--- src/rtl/unified_mem_arbiter.sv ---
// Arbitrates one single-ported, variable-latency 32-bit memory between instruction fetch (IF)
// and load/store (MA). Covers byte lanes, misalignment, IF/MA fairness and ack timeout.
module unified_mem_arbiter #(
   parameter int unsigned ADDR_W       = 16,
   parameter int unsigned MA_BURST_MAX = 4,
   parameter int unsigned TIMEOUT      = 64
) (
   input  logic              clk_i,
   input  logic              reset_i,
   input  logic              if_req_i,
   input  logic [ADDR_W-1:0] if_addr_i,
   output logic [31:0]       if_rdata_o,
   output logic              if_ready_o,
   output logic              if_err_o,
   input  logic              ma_re_i,
   input  logic              ma_we_i,
   input  logic [ADDR_W-1:0] ma_addr_i,
   input  logic [31:0]       ma_wdata_i,
   input  logic [1:0]        ma_store_type_i,
   output logic [31:0]       ma_rdata_o,
   output logic              ma_ready_o,
   output logic              ma_err_o,
   output logic              stall_if_o,
   output logic              stall_ma_o,
   output logic              mem_req_o,
   output logic              mem_we_o,
   output logic [ADDR_W-1:0] mem_addr_o,
   output logic [31:0]       mem_wdata_o,
   output logic [3:0]        mem_be_o,
   input  logic [31:0]       mem_rdata_i,
   input  logic              mem_ack_i
);

   localparam int unsigned ToW    = (TIMEOUT > 1) ? $clog2(TIMEOUT) : 1;
   localparam int unsigned FairW  = ($clog2(MA_BURST_MAX + 1) > 0) ? $clog2(MA_BURST_MAX + 1) : 1;
   localparam logic [ToW-1:0]   ToLast  = ToW'(TIMEOUT - 1);
   localparam logic [FairW-1:0] FairMax = FairW'(MA_BURST_MAX);

   typedef enum logic [1:0] {StIdle, StGrantIf, StGrantMa, StDone} state_e;

   state_e              state_q;
   logic [ToW-1:0]      to_cnt_q;
   logic [FairW-1:0]    fair_q;
   logic                mem_req_q;
   logic                mem_we_q;
   logic [ADDR_W-1:0]   mem_addr_q;
   logic [31:0]         mem_wdata_q;
   logic [3:0]          mem_be_q;
   logic [31:0]         if_rdata_q;
   logic [31:0]         ma_rdata_q;
   logic                if_ready_q;
   logic                ma_ready_q;
   logic                if_err_q;
   logic                ma_err_q;

   logic                ma_req;
   logic                pick_ma;
   logic                pick_if;
   logic [1:0]          ma_off;
   logic                ma_misaligned;
   logic [3:0]          ma_be;
   logic [31:0]         ma_lane_wdata;
   logic                unused_if_lsb;

   // Fetches are word aligned by contract; the low bits are dropped.
   assign unused_if_lsb = ^if_addr_i[1:0];

   assign ma_req  = ma_re_i | ma_we_i;
   assign pick_ma = ma_req & (~if_req_i | (fair_q < FairMax));
   assign pick_if = if_req_i & ~pick_ma;
   assign ma_off  = ma_addr_i[1:0];

   always_comb begin
      ma_misaligned = 1'b0;
      ma_be         = 4'b1111;
      ma_lane_wdata = ma_wdata_i;
      case (ma_store_type_i)
         2'b00: begin
            ma_be         = 4'b0001 << ma_off;
            ma_lane_wdata = {4{ma_wdata_i[7:0]}};
         end
         2'b01: begin
            ma_be         = 4'b0011 << ma_off;
            ma_lane_wdata = {2{ma_wdata_i[15:0]}};
            ma_misaligned = ma_off[0];
         end
         default: ma_misaligned = (ma_off != 2'b00);
      endcase
      // Loads always fetch the full word; the pipeline extracts the lane itself.
      if (!ma_we_i) begin
         ma_be         = 4'b1111;
         ma_lane_wdata = '0;
      end
   end

   always_ff @(posedge clk_i or posedge reset_i) begin
      if (reset_i) begin
         state_q     <= StIdle;
         to_cnt_q    <= '0;
         fair_q      <= '0;
         mem_req_q   <= 1'b0;
         mem_we_q    <= 1'b0;
         mem_addr_q  <= '0;
         mem_wdata_q <= '0;
         mem_be_q    <= '0;
         if_rdata_q  <= '0;
         ma_rdata_q  <= '0;
         if_ready_q  <= 1'b0;
         ma_ready_q  <= 1'b0;
         if_err_q    <= 1'b0;
         ma_err_q    <= 1'b0;
      end else begin
         if_ready_q <= 1'b0;
         ma_ready_q <= 1'b0;
         if_err_q   <= 1'b0;
         ma_err_q   <= 1'b0;
         unique case (state_q)
            StIdle: begin
               to_cnt_q <= '0;
               if (pick_ma) begin
                  if (if_req_i && (fair_q != FairMax)) begin
                     fair_q <= fair_q + 1'b1;
                  end
                  if (ma_misaligned) begin
                     state_q    <= StDone;
                     ma_ready_q <= 1'b1;
                     ma_err_q   <= 1'b1;
                     ma_rdata_q <= '0;
                  end else begin
                     state_q     <= StGrantMa;
                     mem_req_q   <= 1'b1;
                     mem_we_q    <= ma_we_i;
                     mem_addr_q  <= {ma_addr_i[ADDR_W-1:2], 2'b00};
                     mem_wdata_q <= ma_lane_wdata;
                     mem_be_q    <= ma_be;
                  end
               end else if (pick_if) begin
                  fair_q      <= '0;
                  state_q     <= StGrantIf;
                  mem_req_q   <= 1'b1;
                  mem_we_q    <= 1'b0;
                  mem_addr_q  <= {if_addr_i[ADDR_W-1:2], 2'b00};
                  mem_wdata_q <= '0;
                  mem_be_q    <= 4'b1111;
               end
            end
            StGrantIf, StGrantMa: begin
               // An ack in the final timeout cycle still completes cleanly.
               if (mem_ack_i || (to_cnt_q == ToLast)) begin
                  state_q   <= StDone;
                  mem_req_q <= 1'b0;
                  mem_we_q  <= 1'b0;
                  if (state_q == StGrantIf) begin
                     if_ready_q <= 1'b1;
                     if_err_q   <= ~mem_ack_i;
                     if_rdata_q <= mem_ack_i ? mem_rdata_i : 32'h0;
                  end else begin
                     ma_ready_q <= 1'b1;
                     ma_err_q   <= ~mem_ack_i;
                     ma_rdata_q <= mem_ack_i ? mem_rdata_i : 32'h0;
                  end
               end else begin
                  to_cnt_q <= to_cnt_q + 1'b1;
               end
            end
            StDone: state_q <= StIdle;
         endcase
      end
   end

   assign if_rdata_o  = if_rdata_q;
   assign if_ready_o  = if_ready_q;
   assign if_err_o    = if_err_q;
   assign ma_rdata_o  = ma_rdata_q;
   assign ma_ready_o  = ma_ready_q;
   assign ma_err_o    = ma_err_q;
   assign mem_req_o   = mem_req_q;
   assign mem_we_o    = mem_we_q;
   assign mem_addr_o  = mem_addr_q;
   assign mem_wdata_o = mem_wdata_q;
   assign mem_be_o    = mem_be_q;

   // Reset gates the stalls so the pipeline is released the moment reset asserts.
   assign stall_if_o = if_req_i & ~if_ready_q & ~reset_i;
   assign stall_ma_o = ma_req & ~ma_ready_q & ~reset_i;

endmodule

--- config.mk ---
export PLATFORM = ihp-sg13g2
export DESIGN_NAME = unified_mem_arbiter
export DESIGN_NICKNAME = d
export VERILOG_FILES = /design/src/rtl/unified_mem_arbiter.sv
export SDC_FILE = /design/constraint.sdc
export NUM_CORES = 1
export LEC_CHECK = 0
export BUFFER_PORTS_ARGS = -buffer_cell sg13g2_buf_4
export CORE_AREA = 25 25 175 178
export CTS_CLUSTER_DIAMETER = 40
export CTS_CLUSTER_SIZE = 7
export DETAILED_ROUTE_END_ITERATION = 7
export DIE_AREA = 0 0 200 203
export GPL_ROUTABILITY_DRIVEN = 0
export PLACE_DENSITY_LB_ADDON = 0.08
export SLEW_MARGIN = 20
export SYNTH_ARGS = -nofsm -noshare
export SYNTH_HDL_FRONTEND = slang
export SYNTH_SLANG_ARGS = --single-unit
export TNS_END_PERCENT = 10
--- constraint.sdc ---
create_clock -name clk_i -period 3 [get_ports clk_i]
set_input_delay 0.15 -clock clk_i [delete_from_list [all_inputs] [get_ports clk_i]]
set_output_delay 0.15 -clock clk_i [all_outputs]
set_load 0.03 [all_outputs]
## Yosys cells after proc, flatten, opt, wreduce, memory -nomap -nowiden

Index checks and enable logic that the tools add are counted.

- Bits in registers: 133

- Add/subtract/negate cells: 2
- $lt $le $gt $ge: 1
- Equality and inequality tests: 15
- Shift-type cells: 2
- Multiplexer cells: 53
- Bitwise gates (word level): 14
- Reduce and logical (&&, ||, !) cells: 15

Operator list:

| kind | number |
|---|---|
| $mux W32 | 9 |
| $pmux W32 S2 | 2 |
| $mux W16 | 3 |
| $mux W1 | 20 |
| $mux W4 | 4 |
| $ne A2 B2 Y1 const B | 6 |
| $pmux W6 S2 | 1 |
| $pmux W1 S2 | 5 |
| $mux W3 | 3 |
| $ne A3 B3 Y1 const B | 3 |
| $reduce_and A3 Y1 | 3 |
| $pmux W4 S2 | 1 |
| $add A6 B1 Y6 const B | 1 |
| $and A1 B1 Y1 | 6 |
| $eq A6 B6 Y1 const B | 1 |
| $mux W2 | 3 |
| $mux W6 | 1 |
| $not A1 Y1 | 6 |
| $pmux W2 S3 | 1 |
| $reduce_bool A2 Y1 | 3 |
| $reduce_and A5 Y1 | 1 |
| $eq A2 B1 Y1 const B | 2 |
| $eq A2 B2 Y1 const B | 2 |
| $logic_not A2 Y1 | 2 |
| 11 further kinds | 13 |

## Longest topological paths before layout

Gate-level depths: netlist of run 1.

- Depth in word-level cells: 8
- Depth in mapped cells: 9
- Gate-level depth less buffers: 5

## Least setup slack after synthesis of run 1

No wires, ideal clock.

- Path type: register -> register
- Start point: register state_q[1]
- End point: register mem_we_q (netlist: mem_we_o)
- Arrival: 947 ps
- Setup slack: 1931 ps
- Cell stages (with the launch flop): 7
- Path buffers: 1
- Period minus slack after synthesis: 1069 ps
- Path through: dfrbpq_1 > nor2b_1 > and2_1 > buf_2 > nor2_1 > a221oi_1 > mux2_1

- Longest elaborated chain between the ends: 4
- Elaborated cells between the ends (all ways): 10
- Classes of those cells: 5 x eq/ne; 1 x mux; 4 x reduce/logical

RTL lines:

| item | RTL line | text |
|---|---|---|
| start: declaration | 41 | `state_e state_q;` |
| start signal: assignment | 98 | `state_q <= StIdle;` |
| start signal: assignment | 125 | `state_q <= StDone;` |
| start signal: assignment | 130 | `state_q <= StGrantMa;` |
| $eq A2 B1 Y1 / $eq A2 B2 Y1 (equally long branches) | 117 | `unique case (state_q)` |
| $reduce_or A2 Y1 | 117 |  |
| $ne A2 B2 Y1 (no line) / $reduce_bool A2 Y1 (equally long branches) | -- |  |
| $reduce_and A4 Y1 (no line) | -- |  |
| end signal: assignment | 132 | `mem_we_q <= ma_we_i;` |
| end: declaration | 45 | `logic mem_we_q;` |

Several ways; a longest one is shown, not always the timed one.
A chain may end at the register's enable or synchronous reset.

## Worst setup path after layout of run 1

- Start point: register state_q[0]
- End point: register if_rdata_q[3] (netlist: if_rdata_o[3])

- Longest elaborated chain between the ends: 3
- Elaborated cells between the ends (all ways): 4
- Classes of those cells: 2 x eq/ne; 2 x reduce/logical

RTL lines:

| item | RTL line | text |
|---|---|---|
| $eq A2 B1 Y1 / $eq A2 B2 Y1 (equally long branches) | 117, 153 |  |
| $reduce_or A2 Y1 | 117 |  |
| $reduce_and A3 Y1 (no line) * | -- |  |
| end signal: assignment | 156 | `if_rdata_q <= mem_ack_i ? mem_rdata_i : 32'h0;` |
| end: declaration | 49 | `logic [31:0] if_rdata_q;` |

Every way passes the cells marked *; elsewhere a longest branch is shown, timed or not.

==> out/metrics.yaml, run 1 <==
outcome: "finished with violations"
violations: "max-fanout violations"
dr_wl_metal3_mm: 12.56
via_count: 5180
grt_max_degree: 17
antenna_found_initial: 0
synth_area_um2: 10970
grtUsageTotal_pct: 8.868
routed_wirelength_mm: 27.12
path_clk_slew_ps: 20
hold_slack_ps: 22.48
synth_area_leaders: "dfrbpq_1 59%, mux2_1 7.8%, a21o_1 6.3%"
crit_type: "reg -> reg"
place.detailed.hpwl_mm: 21.72
tns_ps: 0
hold_viol_final: 0
insertion_delay_ps: 370
fanout_violations: 1
setup_ws_ps: 1417
dieArea_um2: 40600
final_util_pct: 72.42
core_area_um2: 22570
grt_pass1_vias: 5570
cts_buffer_depth: 3
skew_ps: 11.76
detail-route-antenna-nets: 0
synth.avg_cell_area_um2: 19.34
cap_violations: 0
finalCriticalPeriod_ps: 1583
ff2ff_path_depth: 7
synth.distinct_cells: 30
relSlewSlack_pct: 83.01
drtIter0Drc: 228
start_util_pct: 48.59
via_per_inst: 5.717
overflow: 0
route.detailed.drc: 0
hold_path_depth: 3
end_kind: "flip-flop"
fillers: 979
drive_above_1_share_pct: 30.79
taps: 0
numCtsBuffers: 49
drt-wirelength-per-cell_um: 29.94
worstMarginPinSlew_ps: 426.0
wl_metal4_um: 637
dieWidth_um: 200
arrival_ps: 1820
yosysSeqAreaShare_pct: 58.53
wl_metal2_mm: 13.93
cp_max_fo: 8
clock_sinks: 131
required_ps: 3240
rsz0062_at_grt: "false"
die_height_um: 203
yosysWarnings: 1
postCtsSetupBuffers: 0
power.leakage_nw: 552.6
fmax_mhz: 631.9
syn_to_final_growth_pct: 49.06
worstSetupStartpointType: "flip-flop"
antennaDiodeCount: 0
ff_latch_area_um2: 6418
period_share_pct: 52.75
finalMaxSlewViolations: 0
final_nets: 1009
ios: 228
fp-row-count: 40
cts_tree: "done"
place_ws_ps: 1348
cts_resized: 0
clock-root-buffer: "buf_8"
htreeDepth: 5
multi_input_area_um2: 3767
yosysTopAreaCell: "dfrbpq_1"
port_buffers: 223
grt_pass1_wl_mm: 40.64
ir_drop_mv: 6.127
drtPass1Iterations: 4
hold_path.class: "in -> reg"
syn_inst: 567
powerDensity_nw_per_um2: 524.8
setup_viol: 0
synth_top_area_share_pct: 58.53
ys_ff_latch: 131
kinds of logic after synthesis:
family          after synthesis  synth area share (%)
mux                          47                 7.777
flops                       131                 58.53
xor+xnor                      1                0.1324
buf+inv                      88                 7.066
other cells                   1               0.06619
compound gates              146                 14.48
simple gates                153                 11.95
worst max-delay path: stages (launching register included):
cell	delay (ps)
dfrbpq_1	260
buf_1	190
nand2_1	100
nor2_1	290
buf_1	230
buf_1	210
a22oi_1	120
inv_1	50
cells in the mapped netlist, drive strengths merged:
cell type and n:
tielo 1, nor4 2, nand4 1, nor2b 4
buf 43, nand3b 1, dfrbpq 131, nand3 7
mux2 47, o21ai 29, a21oi 29, a21o 54
and3 1, nand2b 1, or2 2, nor3 25
a221oi 2, nand2 44, xnor2 1, a22oi 32
nor2 15, inv 45, and2 50
cells in the final DEF, fill, tap and decap left out:
master / n
a21o_1: 54
a21oi_1: 29
a221oi_1: 2
a22oi_1: 32
and2_1: 50
and3_1: 1
buf_1: 65
buf_16: 16
buf_4: 223
buf_8: 33
dfrbpq_1: 131
dlygate4sd3_1: 41
inv_1: 46
inv_2: 2
mux2_1: 47
nand2_1: 42
nand2_2: 2
nand2b_1: 1
nand3_1: 7
nand3b_1: 1
nand4_1: 1
nor2_1: 13
nor2_2: 2
nor2b_1: 4
nor3_1: 25
nor4_1: 2
o21ai_1: 29
or2_1: 1
or2_2: 1
tielo: 2
xnor2_1: 1
routing by layer:
layer | part of all wire [%] | GRT usage, %
Metal2 | 51 | 21.16
Metal4 | 2.3 | 0.3338
Metal3 | 46 | 14.61
Metal5 | 0 | 0
layout make-up:
cell class              count  area share [%]
inverters                  45           1.521
multi-input cells         347           23.04
tie cells                   2         0.08880
clock inverters             3         0.09990
clock buffers              49           9.202
repair buffers            329           26.78
flip-flops and latches    131           39.26
per-stage QoR:
step	instances	area [um2]	power, mW
after CTS	906	16350	8.632
final	906	16350	8.579
after detailed placement	813	14160	6.376
after global placement	813	14160	6.316
after global routing	906	16350	8.927
after floorplan	568	10970	5.197
repair_timing:
action / in CTS / in global routing
endpoints found under the hold margin: 52 / 0
hold buffers: 41 / 0
setup endpoints to repair: 0 / 0
sequential cells by signal, summed over array words and instances (netlist names):
register,count
ma_err_o,1
if_ready_o,1
mem_be_o,4
mem_req_o,1
fair_q,3
state_q,2
ma_rdata_o,32
if_rdata_o,32
if_err_o,1
ma_ready_o,1
mem_we_o,1
mem_addr_o,14
to_cnt_q,6
mem_wdata_o,32
power by group:
group	total [mW]	internal (mW)	switching (mW)
logic	2.63	1.20	1.43
registers	3.74	3.45	0.293
clock network	2.20	1.58	0.622
worst paths after layout:
path / from / end / slack [ps]
min in group asynchronous: reset_i / mem_req_o$_DFFE_PP0P_ / 110
max: state_q[0]$_DFFE_PP0P_ / if_rdata_o[3]$_DFFE_PP0P_ / 1420
max reg2reg: state_q[0]$_DFFE_PP0P_ / if_rdata_o[3]$_DFFE_PP0P_ / 1420
min reg2reg: mem_wdata_o[1]$_DFFE_PP0P_ / mem_wdata_o[1]$_DFFE_PP0P_ / 280
min: ma_store_type_i[1] / mem_be_o[0]$_DFFE_PP0P_ / 20
max in group asynchronous: reset_i / mem_wdata_o[27]$_DFFE_PP0P_ / 1960
No activity file was read; power rests on OpenSTA's default activity.
==> run 2, diff against run 1 <==
- ABC_AREA: unset -> 1
- CORE_AREA: 25 25 175 178 -> 25 25 177 180
- DIE_AREA: 0 0 200 203 -> 0 0 202 205
- clock period: 3 -> 1.5 ns (I/O delays scaled with it)
==> out/metrics.yaml, run 2 <==
outcome: "finished with violations"
violations: "max-fanout violations"
relSlewSlack_pct: 90.82  # +7.8 points
final_nets: 1209  # +20%
taps: 0  # unchanged
setup_viol: 0  # unchanged
cp_max_fo: 8  # unchanged
switching_share_pct: 28.76  # +1.4 points
fp-row-count: 40  # unchanged
drive_above_1_share_pct: 27.12  # -3.7 points
yosysWarnings: 1  # unchanged
cts_buffer_depth: 3  # unchanged
min_from: "ma_we_i"
insertion_delay_ps: 360  # about the same
finalCriticalPeriod_ps: 1390  # -193.0 ps
required_ps: 1720  # -1520 ps
pwr-share-clk_pct: 26.1  # +0.4 points
port_buffers: 223  # unchanged
core_area_um2: 22860  # +1.3%
p_sw_mw: 4.860  # +110%
cts_tree: "done"
via_count: 6200  # +20%
wl_metal4_um: 657  # +3.1%
grt_max_degree: 17  # unchanged
numCtsBuffers: 49  # unchanged
ff2ff_path_depth: 8  # +1
yosysMostFrequentCell: "nand2_1"
die_height_um: 205  # +0.99%
intPower_mw: 12.04  # +93%
period_share_pct: 92.64  # +40 points
antenna_found_initial: 0  # unchanged
drtIter0Drc: 362  # +59%
crit_type: "reg -> reg"
start_util_pct: 49.26  # +0.68 points
powerDensity_nw_per_um2: 959.7  # +83%
postCtsSetupBuffers: 0  # unchanged
worstSetupStartpointType: "flip-flop"
seqPwrFrac_pct: 42.8  # -0.8 points
wl_metal2_mm: 15.93  # +14%
fin_area_um2: 17610  # +7.7%
ys_ff_latch: 131  # unchanged
path_clk_slew_ps: 20  # about the same
layout_commonest_cell: "buf_4"
grtUsageTotal_pct: 9.832  # +0.96 points
synth_area_um2: 11260  # +2.7%
fillers: 862  # -12%
grt_pass1_vias: 6461  # +16%
fanout_violations: 1  # unchanged
synth.avg_cell_area_um2: 16.16  # -16%
drtPass1Iterations: 4  # unchanged
cap_violations: 0  # unchanged
hold_viol_final: 0  # unchanged
via_per_inst: 5.606  # -2.0%
synthFlopType: "dfrbpq_1"
combPwrFrac_pct: 31.2  # +0.5 points
end_kind: "flip-flop"
route.detailed.drc: 0  # unchanged
place.detailed.hpwl_mm: 22.84  # +5.1%
rsz0062_at_grt: "true"
dieArea_um2: 41410  # +2.0%
syn_to_final_growth_pct: 56.32
skew_ps: 4.565  # -7.195 ps
mostFrequentLayoutCells: "225 x buf_4, 182 x nand2_1, 146 x o21ai_1, 131 x dfrbpq_1, 84 x dlygate4sd3_1"
drt-wirelength-per-cell_um: 27.73  # -7.4%
clock-root-buffer: "buf_8"
ios: 228  # unchanged
synth_area_leaders: "dfrbpq_1 57%, o21ai_1 12%, nand2_1 12%"
grt_pass1_wl_mm: 46.56  # +15%
place_ws_ps: 119.7  # -1228 ps
yosysSeqAreaShare_pct: 56.98  # -1.5 points
synth.distinct_cells: 26  # -13%
htreeDepth: 5  # unchanged
synth_common_cells: "182 x nand2_1, 146 x o21ai_1, 131 x dfrbpq_1"
ir_drop_mv: 10.53  # +72%
r2r_start: "to_cnt_q[0]$_DFFE_PP0P_"
overflow: 0  # unchanged
dieWidth_um: 202  # +1.0%
routed_wirelength_mm: 30.67  # +13%
syn_inst: 697  # +23%
hold_path_depth: 5  # +2
yosysTopAreaCell: "dfrbpq_1"
crit_start: "to_cnt_q[0]$_DFFE_PP0P_"
antennaDiodeCount: 0  # unchanged
dr_wl_metal3_mm: 14.09  # +12%
finalMaxSlewViolations: 0  # unchanged
clock_sinks: 131  # unchanged
synth_top_area_share_pct: 56.98  # -1.5 points
arrival_ps: 1610  # -210 ps
placed_area_um2: 14710  # +3.9%
worstMarginPinSlew_ps: 230.2  # -195.8 ps
power.leakage_nw: 525.0  # -5.0%
setup_ws_ps: 110.4  # -1307 ps
detail-route-antenna-nets: 0  # unchanged
tns_ps: 0  # unchanged
hold_path.class: "in -> reg"
fmax_mhz: 719.6  # +14%
-- run 2: path summary, 6_finish.rpt --
| check | to | slack (ps) |
|---|---|---|
| hold reg to reg | ma_rdata_o[27]$_DFFE_PP0P_ | 290 |
| max in group asynchronous | mem_wdata_o[12]$_DFFE_PP0P_ | 960 |
| setup / recovery | if_rdata_o[17]$_DFFE_PP0P_ | 110 |
| setup reg to reg | if_rdata_o[17]$_DFFE_PP0P_ | 110 |
| min in group asynchronous | ma_err_o$_DFF_PP0_ | 120 |
| hold / removal | mem_we_o$_DFFE_PP0P_ | 20 |
-- run 2: per-layer routing --
layer | GRT usage (%) | share of wire (%) | vias up
Metal5 | 0 | 0 | -
Metal4 | 0.2762 | 2.1 | 0
Metal3 | 16.04 | 46 | 125
Metal2 | 23.91 | 52 | 2875
Metal1 | - | - | 3200
-- run 2: cell families (layout without fill, tap and decap cells) --
kind of cell           count (synthesis)  after routing  share of synthesized area (%)
AO/OA/AOI/OAI                        161            161                          13.36
AND/OR/NAND/NOR                      316            316                          22.38
XOR/XNOR                               2              2                         0.2578
buffers and inverters                 86            494                          6.960
flip-flops                           131            131                          56.98
other                                  1              2                        0.06444
-- run 2: power by group through the flow --
stage	registers [mW]	logic, mW	clock network [mW]
after global routing	7.34	5.70	4.61
after global placement	7.20	5.03	0
after CTS	7.22	5.28	4.44
final	7.22	5.27	4.41
after detailed placement	7.24	5.12	0
after floorplan	8.24	1.82	0
-- run 2: area by class of cell --
type | instances | area (um2) | share of cell area, %
inverter | 40 | 239.5 | 1.360
clock buffer | 49 | 1504 | 8.544
clock inverter | 3 | 16.33 | 0.09275
tie | 2 | 14.52 | 0.08245
timing repair buffer | 402 | 5360 | 30.44
multi-input combinational | 479 | 4053 | 23.02
sequential | 131 | 6418 | 36.45
-- run 2: timing repair --
item                                   4_1_cts  5_1_grt
hold buffers                                84        0
setup endpoints to repair                    0        3
gates resized for setup                      0        1
endpoints found under the hold margin      102        0
-- run 2: metrics by stage --
stage | util [%] | cells | total power, mW | hold WS [ps]
after floorplan | - | 698 | 10.07 | 183.9
after global placement | 64.35 | 970 | 12.23 | 256.2
after detailed placement | 64.35 | 970 | 12.35 | 260.7
after CTS | 77.00 | 1106 | 16.94 | 0.1003
after global routing | 77.01 | 1106 | 17.65 | 15.24
final | 77.01 | 1106 | 16.90 | 19.58
-- run 2: critical path: stages, from the launching register on --
cell      delay, ps
dfrbpq_1        230
nand2_2          90
nor3_2          120
nand3_1         160
nand2_1         100
nand2_2         130
buf_8           120
buf_1           140
o21ai_1         140
==> run 3, diff against run 2 <==
- clock period: 1.5 -> 1.8 ns (I/O delays scaled with it)
==> out/metrics.yaml, run 3 (synthesized netlist as in run 2, its figures left out) <==
outcome: "finished with violations"
violations: "max-fanout violations"
worstMarginPinSlew_ps: 251.9  # +21.76 ps
hold_path.class: "in -> reg"
wl_metal2_mm: 15.45  # -3.0%
taps: 0  # unchanged
syn_to_final_growth_pct: 53.21
clock_sinks: 131  # unchanged
relSlewSlack_pct: 89.95  # -0.87 points
via_count: 6114  # -1.4%
total_power_mw: 14.07  # -17%
fanout_violations: 1  # unchanged
final_nets: 1186  # -1.9%
r2r_setup_slack_ps: 150  # +40 ps
drive_above_1_share_pct: 27.24  # +0.11 points
dieArea_um2: 41410  # unchanged
postCtsSetupBuffers: 0  # unchanged
worstSetupStartpointType: "flip-flop"
grt_max_degree: 17  # unchanged
grt_pass1_vias: 6408  # -0.82%
detail-route-antenna-nets: 0  # unchanged
rsz0062_at_grt: "false"
cts_buffer_depth: 3  # unchanged
drt-wirelength-per-cell_um: 27.85  # +0.44%
path_clk_slew_ps: 20  # about the same
drtIter0Drc: 358  # -1.1%
antennaDiodeCount: 0  # unchanged
port_buffers: 223  # unchanged
grt_pass1_wl_mm: 46.03  # -1.1%
core_area_um2: 22860  # unchanged
cp_max_fo: 8  # unchanged
critPathSlowestCell: "dlygate4sd3_1"
hold_viol_final: 0  # unchanged
setup_viol: 0  # unchanged
mostFrequentLayoutCells: "223 x buf_4, 181 x nand2_1, 146 x o21ai_1, 131 x dfrbpq_1, 81 x buf_1"
htreeDepth: 5  # unchanged
layout_commonest_cell: "buf_4"
dieWidth_um: 202  # unchanged
overflow: 0  # unchanged
required_ps: 2030  # +310 ps
cts_tree: "done"
dr_wl_metal3_mm: 13.88  # -1.5%
skew_ps: 10.94  # +6.371 ps
crit_chain: "nand2_1 -> nand2_2 -> buf_2 -> buf_1 -> buf_1 -> buf_2 -> nand2b_1 -> o21ai_1 -> dlygate4sd3_1 -> o21ai_1"
die_height_um: 205  # unchanged
place.detailed.hpwl_mm: 23.39  # +2.4%
arrival_ps: 1880  # +270 ps
cap_violations: 0  # unchanged
tns_ps: 0  # unchanged
insertion_delay_ps: 360  # about the same
ir_drop_mv: 13.47  # +28%
via_per_inst: 5.645  # +0.71%
grtUsageTotal_pct: 9.698  # -0.13 points
finalMaxSlewViolations: 0  # unchanged
period_share_pct: 91.72  # -0.92 points
fmax_mhz: 605.7  # -16%
routed_wirelength_mm: 30.17  # -1.7%
finalCriticalPeriod_ps: 1651  # +261.4 ps
drtPass1Iterations: 5  # +1
ios: 228  # unchanged
numCtsBuffers: 49  # unchanged
fp-row-count: 40  # unchanged
wl_metal4_um: 830  # +26%
start_util_pct: 49.26  # unchanged
crit_type: "reg -> reg"
clock-root-buffer: "buf_8"
powerDensity_nw_per_um2: 815.7  # -15%
end_kind: "flip-flop"
slowest_delay_ps: 400  # +170 ps
antenna_found_initial: 0  # unchanged
power.leakage_nw: 533.3  # +1.6%
route.detailed.drc: 0  # unchanged
[run 3: cell count changes in the layout (fill, tap and decap cells not counted)]
cell,delta
buf_1,-2
buf_2,-2
buf_4,-2
buf_8,-2
dlygate4sd3_1,-15
nand2_1,-1
nand2_2,+1
[run 3: cell type report]
type                       instances  area (um2)
sequential                       131        6418
fill                             929        5607
timing repair buffer             379        5006
multi-input combinational        479        4057
clock buffer                      49        1504
inverter                          40       239.5
clock inverter                     3       16.33
tie                                2       14.52
[run 3: per-stage QoR]
step | utilization (%) | hold slack [ps] | instances | setup WS, ps | cell area [um2]
5_1_grt | 75.48 | 1.305 | 1083 | 14.99 | 17250
2_1_floorplan | - | 198.9 | 698 | 356.4 | 11270
3_3_place_gp | 63.87 | 272.0 | 962 | 377.5 | 14600
4_1_cts | 75.44 | 4.034 | 1083 | 72.26 | 17250
3_5_place_dp | 63.87 | 278.3 | 962 | 275.9 | 14600
6_report | 75.48 | 17.50 | 1083 | 149.0 | 17250
[run 3: timing repair]
item	4_1_cts	5_1_grt
resized for setup	0	3
hold buffers	69	0
endpoints found under the setup margin	0	4
endpoints found under the hold margin	88	0
[run 3: power by group]
group	internal [mW]	switching, mW
clock	2.63	1.07
sequential	5.56	0.460
combinational	1.80	2.56
[run 3: path summary, 6_finish.rpt]
check | depth (start not counted) | end | from
setup reg to reg | 10 | mem_addr_o[3]$_DFFE_PP0P_ | fair_q[2]$_DFFE_PP0P_
setup / recovery | 10 | mem_addr_o[3]$_DFFE_PP0P_ | fair_q[2]$_DFFE_PP0P_
hold / removal | 5 | mem_wdata_o[21]$_DFFE_PP0P_ | ma_wdata_i[21]
min in group asynchronous | 3 | ma_rdata_o[4]$_DFFE_PP0P_ | reset_i
hold reg to reg | 2 | if_rdata_o[7]$_DFFE_PP0P_ | if_rdata_o[7]$_DFFE_PP0P_
max in group asynchronous | 5 | mem_addr_o[2]$_DFFE_PP0P_ | reset_i
[run 3: worst max-delay path, delay by kind of cell (launching register included)]
kind / cells / cell delay [ps]
AOI/OAI and AO/OA: 2 / 110
buffers and inverters: 5 / 970
DFF: 1 / 190
and+or+nand+nor: 3 / 250
[run 3: layer usage]
| layer | vias to the layer above | share of wire (%) | global-route usage (%) |
|---|---|---|---|
| Metal1 | 3150 | - | - |
| Metal2 | 2826 | 51 | 23.71 |
| Metal3 | 138 | 46 | 15.76 |
| Metal4 | 0 | 2.8 | 0.2337 |
| Metal5 | - | 0 | 0 |
